[config.mk]
export PLATFORM = ihp-sg13g2
export DESIGN_NAME = l1i_port_arbiter
export DESIGN_NICKNAME = d
export VERILOG_FILES = /design/src/rtl/l1i_port_arbiter.sv
export SDC_FILE = /design/constraint.sdc
export NUM_CORES = 1
export LEC_CHECK = 0
export BUFFER_PORTS_ARGS = -buffer_cell sg13g2_buf_1
export CAP_MARGIN = 25
export CORE_ASPECT_RATIO = 0.6
export CORE_MARGIN = 20
export CORE_UTILIZATION = 51
export DETAILED_ROUTE_END_ITERATION = 8
export PLACE_DENSITY = 0.87
export REMOVE_ABC_BUFFERS = 1
export SYNTH_ARGS = -nofsm -noshare
export SYNTH_HDL_FRONTEND = slang
export SYNTH_SLANG_ARGS = --single-unit
[constraint.sdc]
create_clock -name clock_i -period 1.55 [get_ports clock_i]
set_input_delay 0.155 -clock clock_i [delete_from_list [all_inputs] [get_ports clock_i]]
set_output_delay 0.155 -clock clock_i [all_outputs]
set_load 0.05 [all_outputs]
[src/rtl/l1i_port_arbiter.sv]
// -----------------------------------------------------------------------------
// l1i_port_arbiter
//
// This block sits in front of the single-port L1 instruction cache memory. It
// merges fetch-stage lookups and miss-handler line fills onto the memory's
// mutually exclusive read and write ports.
//  - Reads and writes never collide.
//  - A write never issues in the cycle right after a read. One bubble cycle
//    (TURN) is inserted instead.
//  - Address fields of the unused port are driven to zero, so the memory's
//    OR-combined index is always correct.
//  - Fills normally win arbitration. After fillBurstMax back-to-back fill
//    grants, a waiting fetch gets one slot. This bounds fetch starvation.
//
// Ports
//   clock_i, reset_i            clock, synchronous active-high reset
//   flushPipeline_i             suppresses fetch grants (fills still proceed)
//   fetchReq_i, fetch*          lookup request and address (held until granted)
//   fetchGrant_o                combinational: lookup accepted this cycle
//   fillReq_i, fill*            line-fill request, data and address
//   fillGrant_o                 combinational: fill accepted this cycle
//   fetchEnable_o, tag_o, index_o, offset_o
//                               registered memory read port
//   updateEnable_o, newCacheline_o, newTag_o, newIndex_o, newOffset_o
//                               registered memory write port
//   turnaroundCount_o           (only with L1I_ARB_PERF_EN) saturating count
//                               of TURN cycles; cleared by reset only
//
// Optional feature macro: L1I_ARB_PERF_EN
// -----------------------------------------------------------------------------
module l1i_port_arbiter #(
   parameter int offsetSize          = 5,
   parameter int indexSize           = 8,
   parameter int tagSize             = 64 - (offsetSize + indexSize),
   parameter int cachelineSizeInBits = (2 ** offsetSize) * 8,
   parameter int fillBurstMax        = 4
) (
   input  logic                           clock_i,
   input  logic                           reset_i,
   input  logic                           flushPipeline_i,

   input  logic                           fetchReq_i,
   input  logic [tagSize-1:0]             fetchTag_i,
   input  logic [indexSize-1:0]           fetchIndex_i,
   input  logic [offsetSize-1:0]          fetchOffset_i,
   output logic                           fetchGrant_o,

   input  logic                           fillReq_i,
   input  logic [cachelineSizeInBits-1:0] fillCacheline_i,
   input  logic [tagSize-1:0]             fillTag_i,
   input  logic [indexSize-1:0]           fillIndex_i,
   input  logic [offsetSize-1:0]          fillOffset_i,
   output logic                           fillGrant_o,

   output logic                           fetchEnable_o,
   output logic [tagSize-1:0]             tag_o,
   output logic [indexSize-1:0]           index_o,
   output logic [offsetSize-1:0]          offset_o,

   output logic                           updateEnable_o,
   output logic [cachelineSizeInBits-1:0] newCacheline_o,
   output logic [tagSize-1:0]             newTag_o,
   output logic [indexSize-1:0]           newIndex_o,
   output logic [offsetSize-1:0]          newOffset_o
`ifdef L1I_ARB_PERF_EN
   ,
   output logic [15:0]                    turnaroundCount_o
`endif
);

   localparam int BW = $clog2(fillBurstMax + 1);
   localparam logic [BW-1:0] BURST_MAX = BW'(fillBurstMax);

   // State names what was issued in the previous cycle.
   typedef enum logic [1:0] {
      ST_IDLE  = 2'd0,
      ST_READ  = 2'd1,
      ST_WRITE = 2'd2,
      ST_TURN  = 2'd3
   } state_t;

   state_t        r_state;
   state_t        w_next;
   logic [BW-1:0] r_burst;
   logic          w_fetchGrant;
   logic          w_fillGrant;
   logic          w_yieldToFetch;

   function automatic logic [BW-1:0] burst_inc(input logic [BW-1:0] c);
      return (c == BURST_MAX) ? c : c + BW'(1);
   endfunction

   function automatic logic [15:0] sat_inc16(input logic [15:0] c);
      return (c == 16'hFFFF) ? c : c + 16'd1;
   endfunction

   // Grant decision (combinational, first match wins)

   // A fill gives way only when its burst budget is spent and a fetch
   // could actually be granted in its place.
   assign w_yieldToFetch = (r_burst == BURST_MAX) && fetchReq_i && !flushPipeline_i;

   always_comb begin
      w_fetchGrant = 1'b0;
      w_fillGrant  = 1'b0;
      w_next       = ST_IDLE;
      if (reset_i) begin
         w_next = ST_IDLE;
      end else if (fillReq_i && (r_state == ST_READ)) begin
         // The memory needs one idle cycle between a read and a write.
         w_next = ST_TURN;
      end else if (fillReq_i && !w_yieldToFetch) begin
         w_fillGrant = 1'b1;
         w_next      = ST_WRITE;
      end else if (fetchReq_i && !flushPipeline_i) begin
         w_fetchGrant = 1'b1;
         w_next       = ST_READ;
      end
   end

   assign fetchGrant_o = w_fetchGrant;
   assign fillGrant_o  = w_fillGrant;

   // Issue stage: registered memory ports

   always_ff @(posedge clock_i) begin
      if (reset_i) begin
         r_state        <= ST_IDLE;
         r_burst        <= '0;
         fetchEnable_o  <= 1'b0;
         tag_o          <= '0;
         index_o        <= '0;
         offset_o       <= '0;
         updateEnable_o <= 1'b0;
         newCacheline_o <= '0;
         newTag_o       <= '0;
         newIndex_o     <= '0;
         newOffset_o    <= '0;
      end else begin
         r_state <= w_next;
         r_burst <= w_fillGrant ? burst_inc(r_burst) : '0;

         // Unused port fields are held at zero because the memory ORs the
         // read and write indices together.
         fetchEnable_o  <= w_fetchGrant;
         tag_o          <= w_fetchGrant ? fetchTag_i    : '0;
         index_o        <= w_fetchGrant ? fetchIndex_i  : '0;
         offset_o       <= w_fetchGrant ? fetchOffset_i : '0;
         updateEnable_o <= w_fillGrant;
         newCacheline_o <= w_fillGrant ? fillCacheline_i : '0;
         newTag_o       <= w_fillGrant ? fillTag_i       : '0;
         newIndex_o     <= w_fillGrant ? fillIndex_i     : '0;
         newOffset_o    <= w_fillGrant ? fillOffset_i    : '0;
      end
   end

`ifdef L1I_ARB_PERF_EN
   logic [15:0] r_turnCount;

   always_ff @(posedge clock_i) begin
      if (reset_i) begin
         r_turnCount <= '0;
      end else if (r_state == ST_TURN) begin
         r_turnCount <= sat_inc16(r_turnCount);
      end
   end

   assign turnaroundCount_o = r_turnCount;
`endif

endmodule

==> results of run 1 <==
[final cells by class]
cell class / instances / area share, %
timing repair buffer: 1075 / 22.6
multi-input combinational: 470 / 11.2
tie: 391 / 7.04
clock buffer: 65 / 7.31
sequential: 391 / 47.5
inverter: 323 / 4.36
clock inverter: 1 / 0.0135
[final timing paths]
kind,slack (ps),depth (start not counted),to
setup reg to reg,150,6,newCacheline_o[240]
hold / removal,30,3,newCacheline_o[177]
hold reg to reg,330,1,r_burst[0]
setup / recovery,140,6,fillGrant_o
[tightest hold or removal path: cells and delay by family]
| kind | cells | cell delay, ps |
|---|---|---|
| buf+inv | 2 | 80 |
| simple gates | 1 | 30 |
[synthesized netlist by cell type, types with 3 or more instances]
cell type | count | area [µm²]
nor3_2 | 46 | 751
inv_1 | 323 | 1760
nand2b_1 | 4 | 36.3
buf_16 | 7 | 318
buf_4 | 14 | 203
nand2_1 | 65 | 472
buf_1 | 6 | 43.5
nor2_1 | 3 | 21.8
buf_8 | 54 | 1270
buf_2 | 14 | 127
dfrbpq_1 | 391 | 19200
nor3_1 | 342 | 3100
[flip-flops by register name (all words and copies together), names as in the netlist]
name / count
newCacheline_o: 256
newTag_o: 51
tag_o: 51
index_o: 8
newIndex_o: 8
newOffset_o: 5
offset_o: 5
r_burst: 3
r_state: 2
fetchEnable_o: 1
updateEnable_o: 1
[logic make-up (layout without fill, tap and decap cells)]
logic type,Yosys count,in the layout,synth area share [%]
flip-flops,391,391,69.9
AND/OR/NAND/NOR,465,465,16.2
other,1,391,0.0265
buffers and inverters,418,1464,13.6
XOR/XNOR,2,2,0.106
AO/OA/AOI/OAI,3,3,0.119
[power breakdown]
part | total, W | switching [W] | internal [W]
sequential | 0.0142 | 0.0000951 | 0.0141
clock | 0.00932 | 0.00323 | 0.00610
combinational | 0.00201 | 0.00141 | 0.000601
[stage by stage]
stage	area, µm²	instances	utilization [%]
floorplan	28300	1575	-
global placement	35200	2515	67.8
detailed placement	35200	2515	67.8
CTS	40300	2713	77.6
global route	40300	2716	77.7
finish	40300	2716	77.7
[timing repair]
action	4_1_cts	5_1_grt
endpoints found under the hold margin	132	3
hold buffers	132	3
setup buffers	0	0
endpoints found under the setup margin	0	1
resized for setup	0	1
[metal layers]
layer | GRT usage, % | vias to the layer above
Metal1 | - | 6715
Metal2 | 45.2 | 7421
Metal3 | 22.6 | 1457
Metal4 | 3.49 | 90
Metal5 | 0.313 | -
==> flow_metrics.py, run 1 <==
metrics = {
    "global_routing": {
        "grt_pass1_vias": 14600,
        "grt_pass1_wl_mm": 140,
        "grt_max_degree": 9,
        "globalRouteOverflowTotal": 0,
        "track_usage_pct": 17.2,
        "antenna_found_initial": 0,
    },
    "timing": {
        "max_clock_freq_mhz": 707,
        "slew_headroom_pct": 87.6,
        "maxSlewViolCount": 0,
        "rsz0062_at_grt": "false",
        "fin_ws_ps": 136,
        "min_period_ps": 1410,
        "skew_ps": 12.9,
        "hold_viol_final": 0,
        "setup-tns-final_ps": 0,
        "hold_slack_ps": 28.6,
        "tightest_slew_ps": 312,
        "period_share_pct": 91.2,
        "drv_fanout": 0,
        "setup_viol": 0,
    },
    "finish": {
        "final_common_cell": "buf_1",
        "nNetsFinal": 3099,
        "final_layout_size_suffix_gt1_share_pct": 4.82,
        "syn_to_final_growth_pct": 47.3,
        "antenna_cells": 0,
        "register_area_um2": 19200,
        "fillers": 1696,
        "final_cell_mix": "923 x buf_1, 391 x dfrbpq_1, 391 x tiehi",
        "multi_input_area_um2": 4500,
    },
    "synth": {
        "synth_cell_types": 23,
        "syn_area_um2": 27400,
        "ys_warn_count": 1,
        "ys_seq_area_share_pct": 69.9,
        "synth_seq_cells": 391,
        "ys.flop_type": "dfrbpq_1",
        "syn-instance-count": 1280,
        "avgSynthCellArea_um2": 21.4,
    },
    "routing": {
        "detail-route-antenna-nets": 0,
        "highest_layer": "Metal5",
        "dr_wl_metal4_mm": 12.8,
        "drc": 0,
        "vias_per_cell": 5.77,
        "drt-initial-drc-count": 1652,
        "wl_metal3_mm": 37.6,
        "avgRoutedWirePerCell_um": 37.9,
        "wl_metal2_mm": 51.4,
        "vias": 15700,
        "dr.pass1.iters": 7,
        "routed_wirelength_mm": 103,
    },
    "cts": {
        "clockRootBuffer": "buf_16",
        "cts.sinks": 391,
        "htree_levels": 3,
        "clock_latency_ps": 290,
        "path_clk_slew_ps": 20,
        "cts_tree": "done",
        "cts_buffer_depth": 3,
        "cts_buffers": 58,
    },
    "pwr": {
        "leakage_nw": 1090,
        "p_per_area_nw_per_um2": 633,
        "power_w": 0.0255,
        "vdd_drop_max_uv": 17700,
    },
    "worst_setup_path": {
        "crit_start": "r_burst[2]",
        "slowest_delay_ps": 210,
        "cp_max_fo": 7,
        "worst_ep_required_time_ps": 1390,
        "path_class": "reg -> out",
        "worstPathArrival_ps": 1260,
        "critPathSlowestCell": "and3_2",
        "critPathLaunchType": "flop",
        "cpLargestDelayFamily": "simple AND/OR/NAND/NOR gates",
        "r2r_start": "r_state[1]",
        "crit_buf_inv": 3,
        "crit_chain": "nor2b_2 > and3_2 > buf_8 > buf_1 > nor2_1 > buf_2",
        "end_kind": "primary output",
    },
    "status": {
        "status": "finished clean",
    },
    "placed_design": {
        "gp_congestion": 0.683,
        "dp_hpwl_mm": 65.5,
        "pre_cts_slack_ps": 197,
        "io_buffers": 776,
    },
    "floorplan": {
        "pin_count": 777,
        "die_area_um2": 74400,
        "nWellTaps": 0,
        "die_h_um": 220,
        "die_w_um": 339,
        "core_area_um2": 51900,
        "row_count": 46,
        "start_util_pct": 52.8,
    },
    "min_path": {
        "hp-class": "in -> reg",
        "min-delay-start": "fillCacheline_i[177]",
    },
    "run": {
        "drv_cap": 0,
    },
}
(Power assumes the default switching activity.)
==> inputs of run 2 (changes only) <==
- ABC_AREA: default -> 1
- CORE_UTILIZATION: 51 -> 50
==> run 2 against run 1 <==
Sequential share of layout area rose by 2.0 points. Critical endpoint is now fetchGrant_o. Die area down 2.1%. Non-clock buffer count down 75. Design area shrank 4.1%. First-iteration DRC count is 25% lower. Global-route usage decreased by 1.5 points. Highest routed layer unchanged. Combinational power fell by 2%. Largest cell class unchanged. Worst hold slack improved by 2.1 ps. Cell count shrank 5.0%. Clock skew down 1.8 ps.
==> flow_metrics.py, run 2 <==
metrics = {
    "status": {
        "status": "finished clean",
    },
    "global_routing": {
        "grt_pass1_vias": 13300,
        "grt_pass1_wl_mm": 125,
        "globalRouteOverflowTotal": 0,
        "track_usage_pct": 15.6,
        "grt_max_degree": 9,
        "antenna_found_initial": 0,
    },
    "timing": {
        "setup_viol": 0,
        "period_share_pct": 93.3,
        "hold_viol_final": 0,
        "drv_fanout": 0,
        "skew_ps": 11.1,
        "slew_headroom_pct": 88.9,
        "tightest_slew_ps": 279,
        "min_period_ps": 1450,
        "maxSlewViolCount": 0,
        "setup-tns-final_ps": 0,
        "rsz0062_at_grt": "false",
        "max_clock_freq_mhz": 692,
    },
    "finish": {
        "antenna_cells": 0,
        "syn_to_final_growth_pct": 47.8,
        "final_cell_mix": "895 x buf_1, 391 x dfrbpq_1, 391 x tiehi",
        "reg.largest.list": "newCacheline_o (256), newTag_o (51), tag_o (51)",
        "final_layout_size_suffix_gt1_share_pct": 5.12,
        "final_common_cell": "buf_1",
        "nNetsFinal": 2962,
        "regMostFlops": "newCacheline_o",
        "largest_reg_flops": 256,
        "fin_cells": 2579,
    },
    "placed_design": {
        "dp_hpwl_mm": 65.1,
        "dp.cells": 2431,
        "gp_congestion": 0.642,
        "io_buffers": 776,
    },
    "min_path": {
        "hp-class": "in -> reg",
    },
    "pwr": {
        "p_per_area_nw_per_um2": 656,
        "leakage_nw": 1130,
        "vdd_drop_max_uv": 22800,
    },
    "cts": {
        "cts_tree": "done",
        "htree_levels": 3,
        "clock_latency_ps": 280,
        "cts_buffers": 58,
        "clockRootBuffer": "buf_16",
        "cts_resized": 0,
        "cts_buffer_depth": 3,
        "path_clk_slew_ps": 20,
        "cts.sinks": 391,
    },
    "synth": {
        "yosysTopAreaCellShare_pct": 73.2,
        "syn_area_um2": 26200,
        "synth_area_leaders": "dfrbpq_1 73%, nor3_1 11%, inv_1 6.8%",
        "post_synth_most_frequent_cells": "391 x dfrbpq_1, 326 x inv_1, 323 x nor3_1, 42 x buf_8, 38 x nor2b_2",
        "synth_top_cell_by_area": "dfrbpq_1",
        "synth_seq_cells": 391,
        "synth_cell_types": 19,
        "ys_warn_count": 1,
        "yosysMostFrequentCell": "dfrbpq_1",
        "ys.flop_type": "dfrbpq_1",
        "syn-instance-count": 1202,
        "avgSynthCellArea_um2": 21.8,
        "ys_seq_area_share_pct": 73.2,
    },
    "worst_setup_path": {
        "path_class": "in -> out",
        "worst_ep_required_time_ps": 1390,
        "critPathLaunchType": "input port",
        "worstPathArrival_ps": 1290,
        "end_kind": "primary output",
        "cp_max_fo": 5,
    },
    "routing": {
        "vias": 13900,
        "drt-initial-drc-count": 1247,
        "avgRoutedWirePerCell_um": 35.1,
        "wl_metal2_mm": 47.5,
        "detail-route-antenna-nets": 0,
        "routed_wirelength_mm": 90.5,
        "wl_metal3_mm": 34.8,
        "highest_layer": "Metal5",
        "dr.pass1.iters": 6,
        "drc": 0,
        "dr_wl_metal4_mm": 7.93,
        "vias_per_cell": 5.40,
    },
    "floorplan": {
        "row_count": 46,
        "pin_count": 777,
        "die_area_um2": 72900,
        "core_area_um2": 51300,
        "start_util_pct": 51.0,
        "die_h_um": 217,
        "nWellTaps": 0,
        "die_w_um": 335,
    },
    "run": {
        "drv_cap": 0,
    },
}
-- run 2: cell count changes after synthesis, moves of 12 or more --
cell	change
nand2_1	-64
nor3_2	-46
nor2b_2	+37
nor2b_1	+27
nor3_1	-19
buf_8	-12
-- run 2: kinds of logic (layout without fill, tap and decap cells) --
group	count (synthesis)	in the layout	synth area share [%]
buf+inv	405	1392	12.2
simple gates	402	402	14.5
flops	391	391	73.2
compound gates	2	2	0.0901
other cells	1	391	0.0277
xor+xnor	1	1	0.0554
-- run 2: metrics by stage --
step | util, % | hold WS [ps] | area, µm² | total power [W] | setup WS [ps]
global route | 75.4 | 2.93 | 38700 | 0.0258 | 19.9
CTS | 75.4 | 0.559 | 38700 | 0.0252 | 106
detailed placement | 67.0 | 295 | 34400 | 0.0160 | 233
global placement | 67.0 | 290 | 34400 | 0.0159 | 349
finish | 75.4 | 30.7 | 38700 | 0.0254 | 104
floorplan | - | 208 | 27600 | 0.0153 | -2460
-- run 2: path summary, 6_finish.rpt --
path / start / to / slack, ps / cells past startpoint
hold reg to reg: r_burst[0] / r_burst[0] / 350 / 2
setup / recovery: reset_i / fetchGrant_o / 100 / 9
setup reg to reg: r_burst[0] / newCacheline_o[198] / 210 / 7
hold / removal: fillCacheline_i[220] / newCacheline_o[220] / 30 / 3
-- run 2: area by class of cell --
| class | instances | area, µm² |
|---|---|---|
| multi-input cells | 405 | 3830 |
| fillers | 1809 | 12600 |
| clock inverters | 1 | 5.44 |
| clock buffers | 65 | 2950 |
| inverters | 326 | 1770 |
| tie cells | 391 | 2840 |
| repair buffers | 1000 | 8140 |
| flip-flops and latches | 391 | 19200 |
-- run 2: what timing repair did --
item / 4_1_cts / 5_1_grt
hold buffers: 82 / 0
setup buffers: 0 / 0
endpoints found under the hold margin: 82 / 0
-- run 2: per-layer routing --
metal   track usage (%)  up-vias
Metal1                -     6309
Metal4             1.85       37
Metal5           0.0841        -
Metal2             41.9     6611
Metal3             21.1      969
-- run 2: power breakdown --
part | internal [W] | switching, W
combinational | 0.000585 | 0.00138
clock | 0.00609 | 0.00316
sequential | 0.0141 | 0.0000768
total | 0.0208 | 0.00462
-- run 2: worst max-delay path: stages --
cell and delay [ps]:
dlygate4sd3_1 380, buf_1 90, inv_1 60, nand2_2 100, inv_1 70, nand2_2 110, buf_1 150, inv_1 70
buf_8 100
==> inputs of run 3 (changes only) <==
- CELL_PAD_IN_SITES_DETAIL_PLACEMENT: default -> 0
- CELL_PAD_IN_SITES_GLOBAL_PLACEMENT: default -> 1
- CORE_UTILIZATION: 50 -> 40
- PLACE_DENSITY: 0.87 -> default
- PLACE_DENSITY_LB_ADDON: default -> 0.1
==> run 3 against run 2 <==
First-iteration DRC count shrank 41%. Sequential cell count did not move. Clock skew down 5.8 ps. Worst setup slack worse by 12 ps. Cell count rose by 9.5%. Non-clock buffer count up 246. Critical endpoint is now fillGrant_o.
==> flow_metrics.py, run 3 (synthesized netlist as in run 2, its figures left out) <==
metrics = {
    "status": {
        "status": "finished clean",
    },
    "global_routing": {
        "track_usage_pct": 11.7,
        "grt_pass1_wl_mm": 113,
        "globalRouteOverflowTotal": 0,
        "grt_max_degree": 9,
        "grt_pass1_vias": 13000,
        "antenna_found_initial": 0,
    },
    "worst_setup_path": {
        "rr_worst_depth": 7,
        "cp_max_fo": 7,
        "path_class": "in -> out",
        "end_kind": "primary output",
        "worstPathArrival_ps": 1300,
        "worst_ep_required_time_ps": 1390,
        "ff2ff_setup_slack_ps": 280,
        "critPathLaunchType": "input port",
        "r2r_start": "r_state[0]",
        "r2r-end": "newCacheline_o[194]",
    },
    "finish": {
        "regMostFlops": "newCacheline_o",
        "fin_cells": 2825,
        "final_cell_mix": "880 x buf_1, 391 x dfrbpq_1, 391 x tiehi",
        "final_layout_size_suffix_gt1_share_pct": 5.20,
        "final_area_um2": 42800,
        "reg.largest.list": "newCacheline_o (256), newTag_o (51), tag_o (51)",
        "syn_to_final_growth_pct": 63.6,
        "final_common_cell": "buf_1",
        "antenna_cells": 0,
        "nNetsFinal": 3208,
        "largest_reg_flops": 256,
        "final_core_util_pct": 67.4,
    },
    "floorplan": {
        "nWellTaps": 0,
        "pin_count": 777,
        "die_w_um": 370,
        "start_util_pct": 41.2,
        "die_h_um": 238,
        "core_area_um2": 63600,
        "die_area_um2": 88200,
        "row_count": 51,
    },
    "min_path": {
        "whs_path_depth": 3,
        "min_to": "newCacheline_o[243]",
        "hp-class": "in -> reg",
        "min-delay-start": "fillCacheline_i[243]",
    },
    "timing": {
        "max_clock_freq_mhz": 686,
        "setup_viol": 0,
        "setup-tns-final_ps": 0,
        "maxSlewViolCount": 0,
        "slew_headroom_pct": 88.4,
        "period_share_pct": 94.1,
        "fin_ws_ps": 92.2,
        "tightest_slew_ps": 291,
        "min_period_ps": 1460,
        "drv_fanout": 0,
        "hold_viol_final": 0,
        "skew_ps": 5.29,
    },
    "cts": {
        "clock_latency_ps": 280,
        "path_clk_slew_ps": 20,
        "cts.sinks": 391,
        "cts_buffers": 58,
        "cts_tree": "done",
        "cts_buffer_depth": 3,
        "cts_resized": 0,
        "clockRootBuffer": "buf_16",
        "htree_levels": 3,
    },
    "routing": {
        "drc": 0,
        "drt-initial-drc-count": 731,
        "vias_per_cell": 4.53,
        "routed_wirelength_mm": 81.0,
        "dr.pass1.iters": 5,
        "detail-route-antenna-nets": 0,
        "vias": 12800,
        "avgRoutedWirePerCell_um": 28.7,
    },
    "placed_design": {
        "io_buffers": 776,
        "dp.cells": 2429,
        "place_area_um2": 34500,
        "dp_hpwl_mm": 65.9,
        "pre_cts_slack_ps": 247,
        "gp_congestion": 0.591,
    },
    "pwr": {
        "p_per_area_nw_per_um2": 596,
        "leakage_nw": 1620,
        "vdd_drop_max_uv": 19000,
    },
    "run": {
        "drv_cap": 0,
    },
}
==> run 3: critical path, cell delays in order <==
cell           delay [ps]
dlygate4sd3_1         370
buf_1                  80
inv_1                  50
nand2_2                90
buf_4                 120
buf_8                 100
buf_1                 100
nor2_1                110
buf_8                 120
==> run 3: final cells by class <==
class	count	area, µm²
flip-flops and latches	391	19200
multi-input cells	405	3830
inverters	326	1770
tie cells	391	2840
clock inverters	1	5.44
fillers	3023	20700
clock buffers	65	2950
repair buffers	1246	12300
==> run 3: stage by stage <==
| stage | hold WS [ps] | total power [W] |
|---|---|---|
| after floorplan | 208 | 0.0153 |
| after detailed placement | 301 | 0.0160 |
| final | 36.2 | 0.0255 |
| after global placement | 300 | 0.0160 |
| after global routing | 3.08 | 0.0261 |
| after CTS | 0.656 | 0.0256 |
==> run 3: how the worst max path moves through the flow <==
stage | startpoint | to | slack, ps | depth (start not counted)
finish | reset_i | fillGrant_o | 90 | 9
global route | reset_i | fillGrant_o | -7 | 9
CTS | reset_i | fillGrant_o | 4 | 9
detailed placement | fetchReq_i | newCacheline_o[129] | 250 | 10
global placement | fillReq_i | newCacheline_o[88] | 280 | 8
floorplan | r_state[1] | fetchGrant_o | -2460 | 5
==> run 3: what timing repair did <==
item | 4_1_cts | 5_1_grt
hold buffers | 328 | 0
setup buffers | 0 | 2
endpoints found under the hold margin | 328 | 0
endpoints found under the setup margin | 0 | 2
==> run 3: power by group <==
part	internal [W]	switching [W]	total [W]
Sequential	0.0141	0.0000565	0.0141
Combinational	0.000933	0.00137	0.00230
Clock	0.00609	0.00300	0.00909
Total	0.0211	0.00442	0.0255
==> run 3: per-layer routing <==
layer   GRT usage [%]  wire length [µm]  vias up
Metal2           33.4             50700     5712
Metal5              0                 0        -
Metal1              -                 -     6802
Metal3           14.6             27400      280
Metal4          0.690              2890        0
